--- src/rtl/serial_and_collector_if.sv ---
// serial_and_collector_if: bit-pair input and result-word output bundle for serial_and_collector; adds out_parity under SERIAL_AND_PARITY_EN
interface serial_and_collector_if #(parameter int N = 5);
  localparam int CW = (N > 2) ? $clog2(N) : 1;
  logic in_valid;
  logic in_ready;
  logic a_bit;
  logic b_bit;
  logic out_valid;
  logic out_ready;
  logic [N-1:0] out_word;
  logic [CW-1:0] bit_cnt;
`ifdef SERIAL_AND_PARITY_EN
  logic out_parity;
  modport master (output in_valid, a_bit, b_bit, out_ready, input in_ready, out_valid, out_word, bit_cnt, out_parity);
  modport slave (input in_valid, a_bit, b_bit, out_ready, output in_ready, out_valid, out_word, bit_cnt, out_parity);
`else
  modport master (output in_valid, a_bit, b_bit, out_ready, input in_ready, out_valid, out_word, bit_cnt);
  modport slave (input in_valid, a_bit, b_bit, out_ready, output in_ready, out_valid, out_word, bit_cnt);
`endif
endinterface

--- src/rtl/serial_and_collector.sv ---
// serial_and_collector: ANDs LSB-first bit pairs into an N-bit word handed off on valid/ready; SERIAL_AND_PARITY_EN adds out_parity
module serial_and_collector #(parameter int N = 5) (
  input logic clk,
  input logic rst,
  serial_and_collector_if.slave bus
);
  localparam int CW = (N > 2) ? $clog2(N) : 1;
  typedef enum logic {COLLECT, HOLD} state_t;
  state_t state, state_nx;
  logic [N-1:0] word_q;
  logic [CW-1:0] cnt_q;
  logic acc, last, take;
  assign acc = bus.in_valid & (state == COLLECT);
  assign take = bus.out_ready & (state == HOLD);
  assign last = cnt_q == CW'(N - 1);
  assign bus.out_word = word_q;
  assign bus.bit_cnt = cnt_q;
  // state register
  always_ff @(posedge clk)
    state <= rst ? COLLECT : state_nx;
  // next state: leave COLLECT on the Nth accept, leave HOLD on handoff
  always_comb
    state_nx = (state == COLLECT) ? ((acc && last) ? HOLD : COLLECT) : (bus.out_ready ? COLLECT : HOLD);
  // handshake flags decode the registered state only
  always_comb begin
    bus.in_ready = state == COLLECT;
    bus.out_valid = state == HOLD;
  end
  // word assembly and bit counter; counter wraps to 0 so it reads 0 in HOLD
  always_ff @(posedge clk)
    if (rst) begin
      word_q <= '0;
      cnt_q <= '0;
    end else if (acc) begin
      word_q[cnt_q] <= bus.a_bit & bus.b_bit;
      cnt_q <= last ? '0 : cnt_q + CW'(1);
    end else if (take) begin
      word_q <= '0;
    end
`ifdef SERIAL_AND_PARITY_EN
  logic par_q;
  assign bus.out_parity = par_q;
  // running parity tracks out_word since the word is zero on entry to COLLECT
  always_ff @(posedge clk)
    par_q <= rst ? 1'b0 : acc ? par_q ^ (bus.a_bit & bus.b_bit) : take ? 1'b0 : par_q;
`endif
endmodule

--- src/flat_wrapper.sv ---
// flat-port wrapper written by rule: the top's interface ports become plain ports
module serial_and_collector_flat 
#(parameter int N = 5)
  (clk, rst, bus_in_valid, bus_a_bit, bus_b_bit, bus_out_ready, bus_in_ready, bus_out_valid, bus_out_word, bus_bit_cnt);
  serial_and_collector_if #(.N(N)) bus_i ();
  input logic clk;
  input logic rst;
  input wire logic [$bits(bus_i.in_valid)-1:0] bus_in_valid;
  input wire logic [$bits(bus_i.a_bit)-1:0] bus_a_bit;
  input wire logic [$bits(bus_i.b_bit)-1:0] bus_b_bit;
  input wire logic [$bits(bus_i.out_ready)-1:0] bus_out_ready;
  output wire logic [$bits(bus_i.in_ready)-1:0] bus_in_ready;
  output wire logic [$bits(bus_i.out_valid)-1:0] bus_out_valid;
  output wire logic [$bits(bus_i.out_word)-1:0] bus_out_word;
  output wire logic [$bits(bus_i.bit_cnt)-1:0] bus_bit_cnt;
  assign bus_i.in_valid = bus_in_valid;
  assign bus_i.a_bit = bus_a_bit;
  assign bus_i.b_bit = bus_b_bit;
  assign bus_i.out_ready = bus_out_ready;
  assign bus_in_ready = bus_i.in_ready;
  assign bus_out_valid = bus_i.out_valid;
  assign bus_out_word = bus_i.out_word;
  assign bus_bit_cnt = bus_i.bit_cnt;
  serial_and_collector #(.N(N)) u_core (.clk(clk), .rst(rst), .bus(bus_i));
endmodule
--- config.mk ---
export PLATFORM = ihp-sg13g2
export DESIGN_NAME = serial_and_collector_flat
export DESIGN_NICKNAME = d
export VERILOG_FILES = /design/src/rtl/serial_and_collector_if.sv /design/src/rtl/serial_and_collector.sv /design/src/flat_wrapper.sv
export SDC_FILE = /design/constraint.sdc
export NUM_CORES = 1
export LEC_CHECK = 0
export BUFFER_PORTS_ARGS = -buffer_cell sg13g2_buf_2
export CORE_AREA = 22 22 85 88
export CTS_BUF_LIST = sg13g2_buf_2 sg13g2_buf_4 sg13g2_buf_8
export DETAILED_ROUTE_END_ITERATION = 12
export DIE_AREA = 0 0 107 110
export GPL_TIMING_DRIVEN = 0
export PLACE_DENSITY = 0.46
export SLEW_MARGIN = 15
export SYNTH_ARGS = -nofsm -noshare
export SYNTH_HDL_FRONTEND = slang
export SYNTH_SLANG_ARGS = --single-unit
--- constraint.sdc ---
create_clock -name clk -period 1.42 [get_ports clk]
set_input_delay 0.213 -clock clk [delete_from_list [all_inputs] [get_ports clk]]
set_output_delay 0.213 -clock clk [all_outputs]
set_load 0.02 [all_outputs]
==> impl_metrics.toml, run 1 <==
[sta]
timing.fmax_mhz = 1043
drv_fanout = 0
worstMarginPinSlew_ns = 0.2074
hold-worst-slack_ns = 0.2137
setup_tns_ns = 0
slew_violations = 0
min_period_ns = 0.9592
post-route-period-util = 0.6755
hold_viol = 0
setup_viol_count_final = 0
fin_skew_ns = 0.0001952
rsz0062_at_grt = "false"
slew_headroom = 0.9173

[setup_path]
end_kind = "register"
cp.required_ns = 1.47
crit_type = "reg2reg"
rr_worst_depth = 4
startpoint_type = "register"
r2r_start = "u_core.bus.out_valid$_SDFF_PP0_"
cp.arrival_ns = 1.01
cp_max_fo = 8
r2r_slack_ns = 0.46
worstReg2RegEnd = "u_core.bus.out_word[1]$_SDFFE_PP0P_"

[routing]
drc_errors = 0
first_iter_violations = 15
wl_metal3_um = 691
wl_per_cell_um = 21.18
metal2Wirelength_um = 958
vias = 387
viasPerCell = 4.962
antenna_left = 0
routed-wl-metal4_um = 3
dr.pass1.iters = 2
routed_wl_mm = 1.652

[power_and_ir_drop]
p_leak_nw = 187.2
finalPower_mw = 0.4967
ir_drop_uv = 906.7
p_per_area_mw_per_mm2 = 461.7

[floorplan]
ioPinCount = 16
initial_core_util = 0.2066
taps = 0
core_mm2 = 0.004041
die_x_um = 107
dieHeight_um = 110
rows = 17
die-area_mm2 = 0.01177

[cells_and_area]
area_growth_syn_to_layout_pct = 28.91
final_nets = 85
mostFrequentLayoutCell = "buf_2"
diodes = 0
final_cell_mix = "18 x buf_2, 9 x dfrbpq_1, 9 x tiehi"
drive_gt1_frac = 0.2692
post-route-util = 0.2663

[synthesis]
yosysUniqueCellTypes = 18
yosysTopAreaCell = "dfrbpq_1"
ys_seq_elements = 9
synthTopCellsByArea = "dfrbpq_1 53%, mux2_1 8.7%, and2_1 5.4%, a21oi_1 4.3%, nor2_1 4.3%"
syn_inst = 49
yosys_warnings = 1
postSynthAreaPerCell_um2 = 17.03
synth_top_cell_area_share = 0.5283
ys_seq_area_frac = 0.5283
syn-cell-area_um2 = 834.6

[hold_path]
min_path_cells = 2
hp-class = "in2reg"
hold_path_end = "u_core.bus.out_valid$_SDFF_PP0_"
holdCritStartpoint = "rst"

[clock_tree]
cts-root-buf = "buf_2"
cts.clk_slew.worst_paths_ns = 0.05
clkSinkCount = 9
cts_resized = 0
insertion_delay_ns = 0.16
cts_tree = "built"
cts_hold_buf = 0
clockBufferDepth = 2
post_cts.repair.setup_buffers = 0
cts_buffers = 3
cts-htree-levels = 1

[global_route]
grt_pass1_vias = 395
grt_first_pass_wirelength_mm = 2.570
grt-ovfl-total = 0
antenna_found_initial = 0
grt_usage = 0.02148
grt_max_degree = 9

[placement]
gp_congestion = 0.4637
port_buffers = 15
dpl.hpwl_mm = 1.302

[outcome]
outcome = "finished clean"

[run]
drv_cap = 0
## area by class of cell
| class | instances | area, um^2 |
|---|---|---|
| inverters | 3 | 16.33 |
| clock inverters | 1 | 5.443 |
| flip-flops and latches | 9 | 440.9 |
| fillers | 287 | 2965 |
| clock buffers | 3 | 27.22 |
| multi-input cells | 36 | 370.1 |
| tie cells | 9 | 65.32 |
| repair buffers | 17 | 150.6 |
## cell families (layout without fill, tap and decap cells)
| group | after synthesis | count (layout) | synth area share |
|---|---|---|---|
| buffers and inverters | 3 | 24 | 0.01957 |
| other | 1 | 9 | 0.008696 |
| multiplexers | 4 | 4 | 0.08696 |
| AND/OR/NAND/NOR | 24 | 24 | 0.2630 |
| XOR/XNOR | 1 | 1 | 0.01739 |
| AO/OA/AOI/OAI | 7 | 7 | 0.07609 |
| flip-flops | 9 | 9 | 0.5283 |
## stage by stage
stage / instance area (um^2) / cells / setup slack (ns)
global route: 1076 / 78 / 0.3357
floorplan: 892.7 / 57 / 0.5513
detailed placement: 1043 / 74 / 0.4632
CTS: 1076 / 78 / 0.4526
finish: 1076 / 78 / 0.4608
global placement: 1029 / 72 / 0.5354
## critical path, cell delays in order (launching register included)
cell and delay (ns):
dfrbpq_1 0.21, nand2b_2 0.12, buf_1 0.15, nor4_1 0.17, mux2_1 0.20
## state kept, by name, indices dropped and copies added (netlist names)
signal and cells:
u_core.bus.bit_cnt 3, u_core.bus.out_valid 1, u_core.bus.out_word 5
## routing by layer
metal,share of wire,up-vias,global-route usage
Metal1,-,221,-
Metal4,0.0018,0,0
Metal5,0,-,0
Metal2,0.58,164,0.05637
Metal3,0.42,2,0.03217
## Yosys cell counts (all sizes together)
| library cell | instances |
|---|---|
| nor2b | 1 |
| nor4 | 2 |
| tiehi | 1 |
| nand3 | 1 |
| nor2 | 6 |
| and2 | 5 |
| o21ai | 3 |
| xnor2 | 1 |
| nand2b | 2 |
| nor3 | 3 |
| mux2 | 4 |
| inv | 3 |
| dfrbpq | 9 |
| nand2 | 4 |
| a21oi | 4 |
## how the worst max path moves through the flow
| stage | from | to | slack [ns] | cells past startpoint |
|---|---|---|---|---|
| after global routing | u_core.bus.out_valid$_SDFF_PP0_ | u_core.bus.out_word[0]$_SDFFE_PP0P_ | 0.34 | 5 |
| after global placement | bus_in_valid | u_core.bus.out_word[1]$_SDFFE_PP0P_ | 0.54 | 4 |
| after floorplan | u_core.bus.out_valid$_SDFF_PP0_ | u_core.bus.out_word[1]$_SDFFE_PP0P_ | 0.55 | 3 |
| after CTS | u_core.bus.out_valid$_SDFF_PP0_ | u_core.bus.out_word[1]$_SDFFE_PP0P_ | 0.45 | 4 |
| final | u_core.bus.out_valid$_SDFF_PP0_ | u_core.bus.out_word[1]$_SDFFE_PP0P_ | 0.46 | 4 |
| after detailed placement | bus_in_valid | u_core.bus.out_word[1]$_SDFFE_PP0P_ | 0.46 | 5 |
## power by group
part	switching, mW	internal [mW]	total [mW]
sequential	0.00446	0.349	0.354
combinational	0.0247	0.0171	0.0419
clock	0.0570	0.0441	0.101
Note: power is estimated with default switching activity, not from simulation.
==> inputs of run 2 (changes only) <==
==> constraint.sdc (replaced) <==
create_clock -name clk -period 0.95 [get_ports clk]
set_input_delay 0.1425 -clock clk [delete_from_list [all_inputs] [get_ports clk]]
set_output_delay 0.1425 -clock clk [all_outputs]
set_load 0.02 [all_outputs]
==> run 2 against run 1 <==
  * Non-clock buffer count is the same
  * Critical path type unchanged
  * First-iteration DRC count grew 33%
  * Combinational power grew 61%
  * Cell count is the same
  * Total power grew 51%
  * Final area grew 3.0%
  * Worst hold slack lost 0.069 ns
  * Register-to-register slack lost 0.37 ns
  * Count of clock-buffer cells in the layout is the same
  * Worst setup slack lost 0.37 ns
==> impl_metrics.toml, run 2 (synthesized netlist as in run 1, its figures left out) <==
[setup_path]
end_kind = "register"
crit_type = "reg2reg"
cp_max_fo = 8
cp.required_ns = 1.00
startpoint_type = "register"
cp.arrival_ns = 0.91

[routing]
dr.pass1.iters = 2
wl_per_cell_um = 21.15
routed-wl-metal4_um = 3
first_iter_violations = 20
viasPerCell = 4.897
routed_wl_mm = 1.650
vias = 382
drc_errors = 0
wl_metal3_um = 664
metal2Wirelength_um = 983
antenna_left = 0

[cells_and_area]
final_nets = 85
area_growth_syn_to_layout_pct = 32.83
largest_reg_flops = 5
final_cell_mix = "19 x buf_2, 9 x tiehi, 8 x dfrbpq_1"
drive_gt1_frac = 0.3333
diodes = 0
fillers = 284
post-route-util = 0.2744
mostFrequentLayoutCell = "buf_2"

[clock_tree]
cts-root-buf = "buf_2"
cts.clk_slew.worst_paths_ns = 0.06
cts-htree-levels = 1
insertion_delay_ns = 0.16
cts_tree = "built"
clkSinkCount = 9
clockBufferDepth = 2
post_cts.repair.setup_buffers = 0
cts_buffers = 3

[sta]
fin_ws_ns = 0.08755
min_period_ns = 0.8624
hold_viol = 0
setup_tns_ns = 0
rsz0062_at_grt = "false"
timing.fmax_mhz = 1159
slew_violations = 0
worstMarginPinSlew_ns = 0.1927
setup_viol_count_final = 0
drv_fanout = 0
post-route-period-util = 0.9078
slew_headroom = 0.9232
fin_skew_ns = 0.0007087

[power_and_ir_drop]
p_leak_nw = 185.8
switchingPower_mw = 0.1312
p_per_area_mw_per_mm2 = 675.2
pwr-share-comb = 0.090
internal_power_mw = 0.6172
power_frac_clock = 0.203
swShare = 0.1752
p_seq_frac = 0.707
ir_drop_uv = 1357

[global_route]
grt_first_pass_wirelength_mm = 2.534
grt_usage = 0.02130
antenna_found_initial = 0
grt-ovfl-total = 0
grt_max_degree = 9
grt_pass1_vias = 389

[outcome]
outcome = "finished clean"

[floorplan]
core_mm2 = 0.004041
die_x_um = 107
initial_core_util = 0.2066
ioPinCount = 16
taps = 0
dieHeight_um = 110
rows = 17
die-area_mm2 = 0.01177

[run]
drv_cap = 0

[placement]
gp_congestion = 0.4637
post-place-ws_ns = 0.001440
port_buffers = 15
dpl.hpwl_mm = 1.302

[hold_path]
hp-class = "in2reg"
## run 2: changes by cell type in the layout (fill, tap and decap cells not counted)
cell      change
buf_1         -2
nor4_1        -2
nor4_2        +2
buf_2         +1
buf_4         +1
dfrbpq_1      -1
dfrbpq_2      +1
## run 2: critical path, stage by stage, from the launching register on
cell      delay [ns]
dfrbpq_1        0.30
inv_1           0.09
nor2_1          0.10
and2_1          0.11
mux2_1          0.15
## run 2: repair_timing
item	CTS	global route
hold buffers	0	0
resized for setup	3	3
setup endpoints to repair	2	4
## run 2: through the flow
stage	total power, mW	instance area, um^2	instances	hold WS, ns
after CTS	0.7550	1100	78	0.1385
after global placement	0.5970	1029	72	0.2845
after floorplan	0.5735	892.7	57	0.1952
after global routing	0.7750	1109	78	0.1453
after detailed placement	0.6006	1043	74	0.2888
final	0.7485	1109	78	0.1449
## run 2: power by group through the flow
stage | Clock, mW | Combinational (mW) | Sequential, mW
2_1_floorplan | 0 | 0.0297 | 0.544
3_3_place_gp | 0 | 0.0568 | 0.540
3_5_place_dp | 0 | 0.0635 | 0.537
4_1_cts | 0.159 | 0.0665 | 0.529
5_1_grt | 0.170 | 0.0755 | 0.529
6_report | 0.152 | 0.0673 | 0.530
## run 2: worst paths after layout
| path | start | to | slack [ns] | cells after the start |
|---|---|---|---|---|
| worst max-delay path | u_core.bus.bit_cnt[1]$_SDFFE_PP0P_ | u_core.bus.out_word[2]$_SDFFE_PP0P_ | 0.09 | 4 |
| worst min-delay path | rst | u_core.bus.out_valid$_SDFF_PP0_ | 0.14 | 2 |
| worst max register to register | u_core.bus.bit_cnt[1]$_SDFFE_PP0P_ | u_core.bus.out_word[2]$_SDFFE_PP0P_ | 0.09 | 4 |
| worst min register to register | u_core.bus.out_word[0]$_SDFFE_PP0P_ | u_core.bus.out_word[0]$_SDFFE_PP0P_ | 0.30 | 2 |
## run 2: metal layers
layer   vias to the layer above  track usage  part of all wire
Metal5                        -            0                 0
Metal4                        0            0            0.0018
Metal3                        2      0.03185              0.40
Metal2                      160      0.05596              0.60
Metal1                      220            -                 -
## run 2: layout make-up
cell class | count | area [um^2] | share of cell area
Clock buffer | 3 | 27.22 | 0.02455
Clock inverter | 1 | 5.443 | 0.004910
Inverter | 3 | 16.33 | 0.01473
Multi-Input combinational cell | 36 | 391.9 | 0.3535
Sequential cell | 9 | 442.7 | 0.3993
Tie cell | 9 | 65.32 | 0.05892
Timing Repair Buffer | 17 | 159.7 | 0.1440
==> inputs of run 3 (changes only) <==
--- a/config.mk
+++ b/config.mk
@@ -7,7 +7,7 @@
 export LEC_CHECK = 0
 export BUFFER_PORTS_ARGS = -buffer_cell sg13g2_buf_2
 export CORE_AREA = 22 22 85 88
-export CTS_BUF_LIST = sg13g2_buf_2 sg13g2_buf_4 sg13g2_buf_8
+export CTS_BUF_LIST = sg13g2_buf_8
 export DETAILED_ROUTE_END_ITERATION = 12
 export DIE_AREA = 0 0 107 110
 export GPL_TIMING_DRIVEN = 0
==> run 3 against run 2 <==
  * Register-to-register slack barely moved
  * Critical endpoint unchanged
  * Clock power rose by 120%
  * Critical path depth rose by 1
  * Non-clock buffer count did not move
  * Via count rose by 1.3%
  * Maximum frequency rose by 0.22%
  * Sequential power rose by 0.8%
  * First-iteration DRC count fell by 40%
  * Global-route usage barely moved
==> impl_metrics.toml, run 3 (synthesized netlist as in run 1, its figures left out) <==
[routing]
dr.pass1.iters = 2
vias = 387
viasPerCell = 4.962
first_iter_violations = 12
wl_per_cell_um = 20.76
routed_wl_mm = 1.619
antenna_left = 0
drc_errors = 0

[setup_path]
crit_type = "reg2reg"
end_kind = "register"
r2r_slack_ns = 0.09
cp.arrival_ns = 0.87
r2r_start = "u_core.bus.out_valid$_SDFF_PP0_"
rr_worst_depth = 5
cp_max_fo = 8
cp.required_ns = 0.95
worstReg2RegEnd = "u_core.bus.out_word[2]$_SDFFE_PP0P_"
startpoint_type = "register"

[floorplan]
die-area_mm2 = 0.01177
initial_core_util = 0.2066
dieHeight_um = 110
rows = 17
taps = 0
die_x_um = 107
ioPinCount = 16
core_mm2 = 0.004041

[sta]
setup_viol_count_final = 0
drv_fanout = 0
worstMarginPinSlew_ns = 0.1913
min_period_ns = 0.8606
fin_skew_ns = 0.0002560
slew_violations = 0
hold_viol = 0
rsz0062_at_grt = "false"
timing.fmax_mhz = 1162
slew_headroom = 0.9237
post-route-period-util = 0.9058
setup_tns_ns = 0

[clock_tree]
cts_buffers = 3
cts-htree-levels = 1
cts.clk_slew.worst_paths_ns = 0.02
cts_hold_buf = 0
cts-root-buf = "buf_8"
cts_tree = "built"
insertion_delay_ns = 0.12
clkSinkCount = 9
clockBufferDepth = 2

[global_route]
grt_first_pass_wirelength_mm = 2.577
grt_max_degree = 9
grt-ovfl-total = 0
grt_usage = 0.02112
grt_pass1_vias = 390
antenna_found_initial = 0

[cells_and_area]
drive_gt1_frac = 0.3333
fin_cells = 78
final_nets = 85
largest_reg_flops = 5
diodes = 0
mostFrequentLayoutCell = "buf_2"
final_cell_mix = "16 x buf_2, 9 x dfrbpq_1, 9 x tiehi"
area_growth_syn_to_layout_pct = 38.26

[outcome]
outcome = "finished clean"

[placement]
port_buffers = 15
gp_congestion = 0.4637
dpl.hpwl_mm = 1.302
dp.cells = 74

[hold_path]
hold_path_end = "u_core.bus.out_valid$_SDFF_PP0_"
holdCritStartpoint = "rst"
min_path_cells = 2
hp-class = "in2reg"

[power_and_ir_drop]
ir_drop_uv = 3073
p_per_area_mw_per_mm2 = 814.0
p_leak_nw = 184.2

[run]
drv_cap = 0
==> run 3: final cells by class <==
type / count / area (um^2)
fill: 281 / 2887
sequential: 9 / 440.9
multi-input combinational: 36 / 395.5
timing repair buffer: 17 / 159.7
clock buffer: 3 / 70.76
tie: 9 / 65.32
inverter: 3 / 16.33
clock inverter: 1 / 5.443
==> run 3: where the power goes <==
part / switching (mW) / internal [mW] / total, mW
registers: 0.00757 / 0.526 / 0.534
logic: 0.0381 / 0.0293 / 0.0673
clock network: 0.103 / 0.235 / 0.338
total: 0.148 / 0.791 / 0.939
==> run 3: critical path, cell delays in order (launching register included) <==
cell and delay (ns):
dfrbpq_1 0.20, nand2b_2 0.13, buf_4 0.10, nor2_2 0.06, and2_1 0.10, mux2_1 0.16
==> run 3: how the worst max path moves through the flow <==
| stage | from | cells after the start | endpoint | slack, ns |
|---|---|---|---|---|
| 6_report | u_core.bus.out_valid$_SDFF_PP0_ | 5 | u_core.bus.out_word[2]$_SDFFE_PP0P_ | 0.09 |
| 5_1_grt | u_core.bus.bit_cnt[1]$_SDFFE_PP0P_ | 4 | u_core.bus.out_word[2]$_SDFFE_PP0P_ | 0.02 |
| 4_1_cts | u_core.bus.out_valid$_SDFF_PP0_ | 5 | u_core.bus.out_word[2]$_SDFFE_PP0P_ | 0.007 |
| 3_5_place_dp | u_core.bus.out_valid$_SDFF_PP0_ | 4 | u_core.bus.out_word[1]$_SDFFE_PP0P_ | 0.001 |
| 3_3_place_gp | u_core.bus.out_valid$_SDFF_PP0_ | 3 | u_core.bus.out_word[1]$_SDFFE_PP0P_ | 0.07 |
| 2_1_floorplan | u_core.bus.out_valid$_SDFF_PP0_ | 3 | u_core.bus.out_word[1]$_SDFFE_PP0P_ | 0.08 |
==> run 3: what timing repair did <==
item                       4_1_cts  5_1_grt
cloned                           0        0
gates resized for setup          1        5
setup endpoints to repair        1        7
setup buffers                    0        0
==> run 3: metal layers <==
metal / vias to the layer above / GRT usage / wire, um
Metal5: - / 0 / 0
Metal4: 0 / 0 / 0
Metal3: 0 / 0.03185 / 665
Metal2: 164 / 0.05515 / 953
Metal1: 223 / - / -
==> run 3: per-stage QoR <==
step	utilization	instance area, um^2	hold slack (ns)	setup WS, ns	power (mW)
final	0.2856	1154	0.1874	0.08945	0.9393
after global routing	0.2856	1154	0.2010	0.01589	0.9704
after CTS	0.2797	1130	0.1864	0.007035	0.9454
after detailed placement	0.2582	1043	0.2888	0.001440	0.6006
after global placement	0.2546	1029	0.2845	0.07497	0.5970
after floorplan	-	892.7	0.1952	0.08129	0.5735
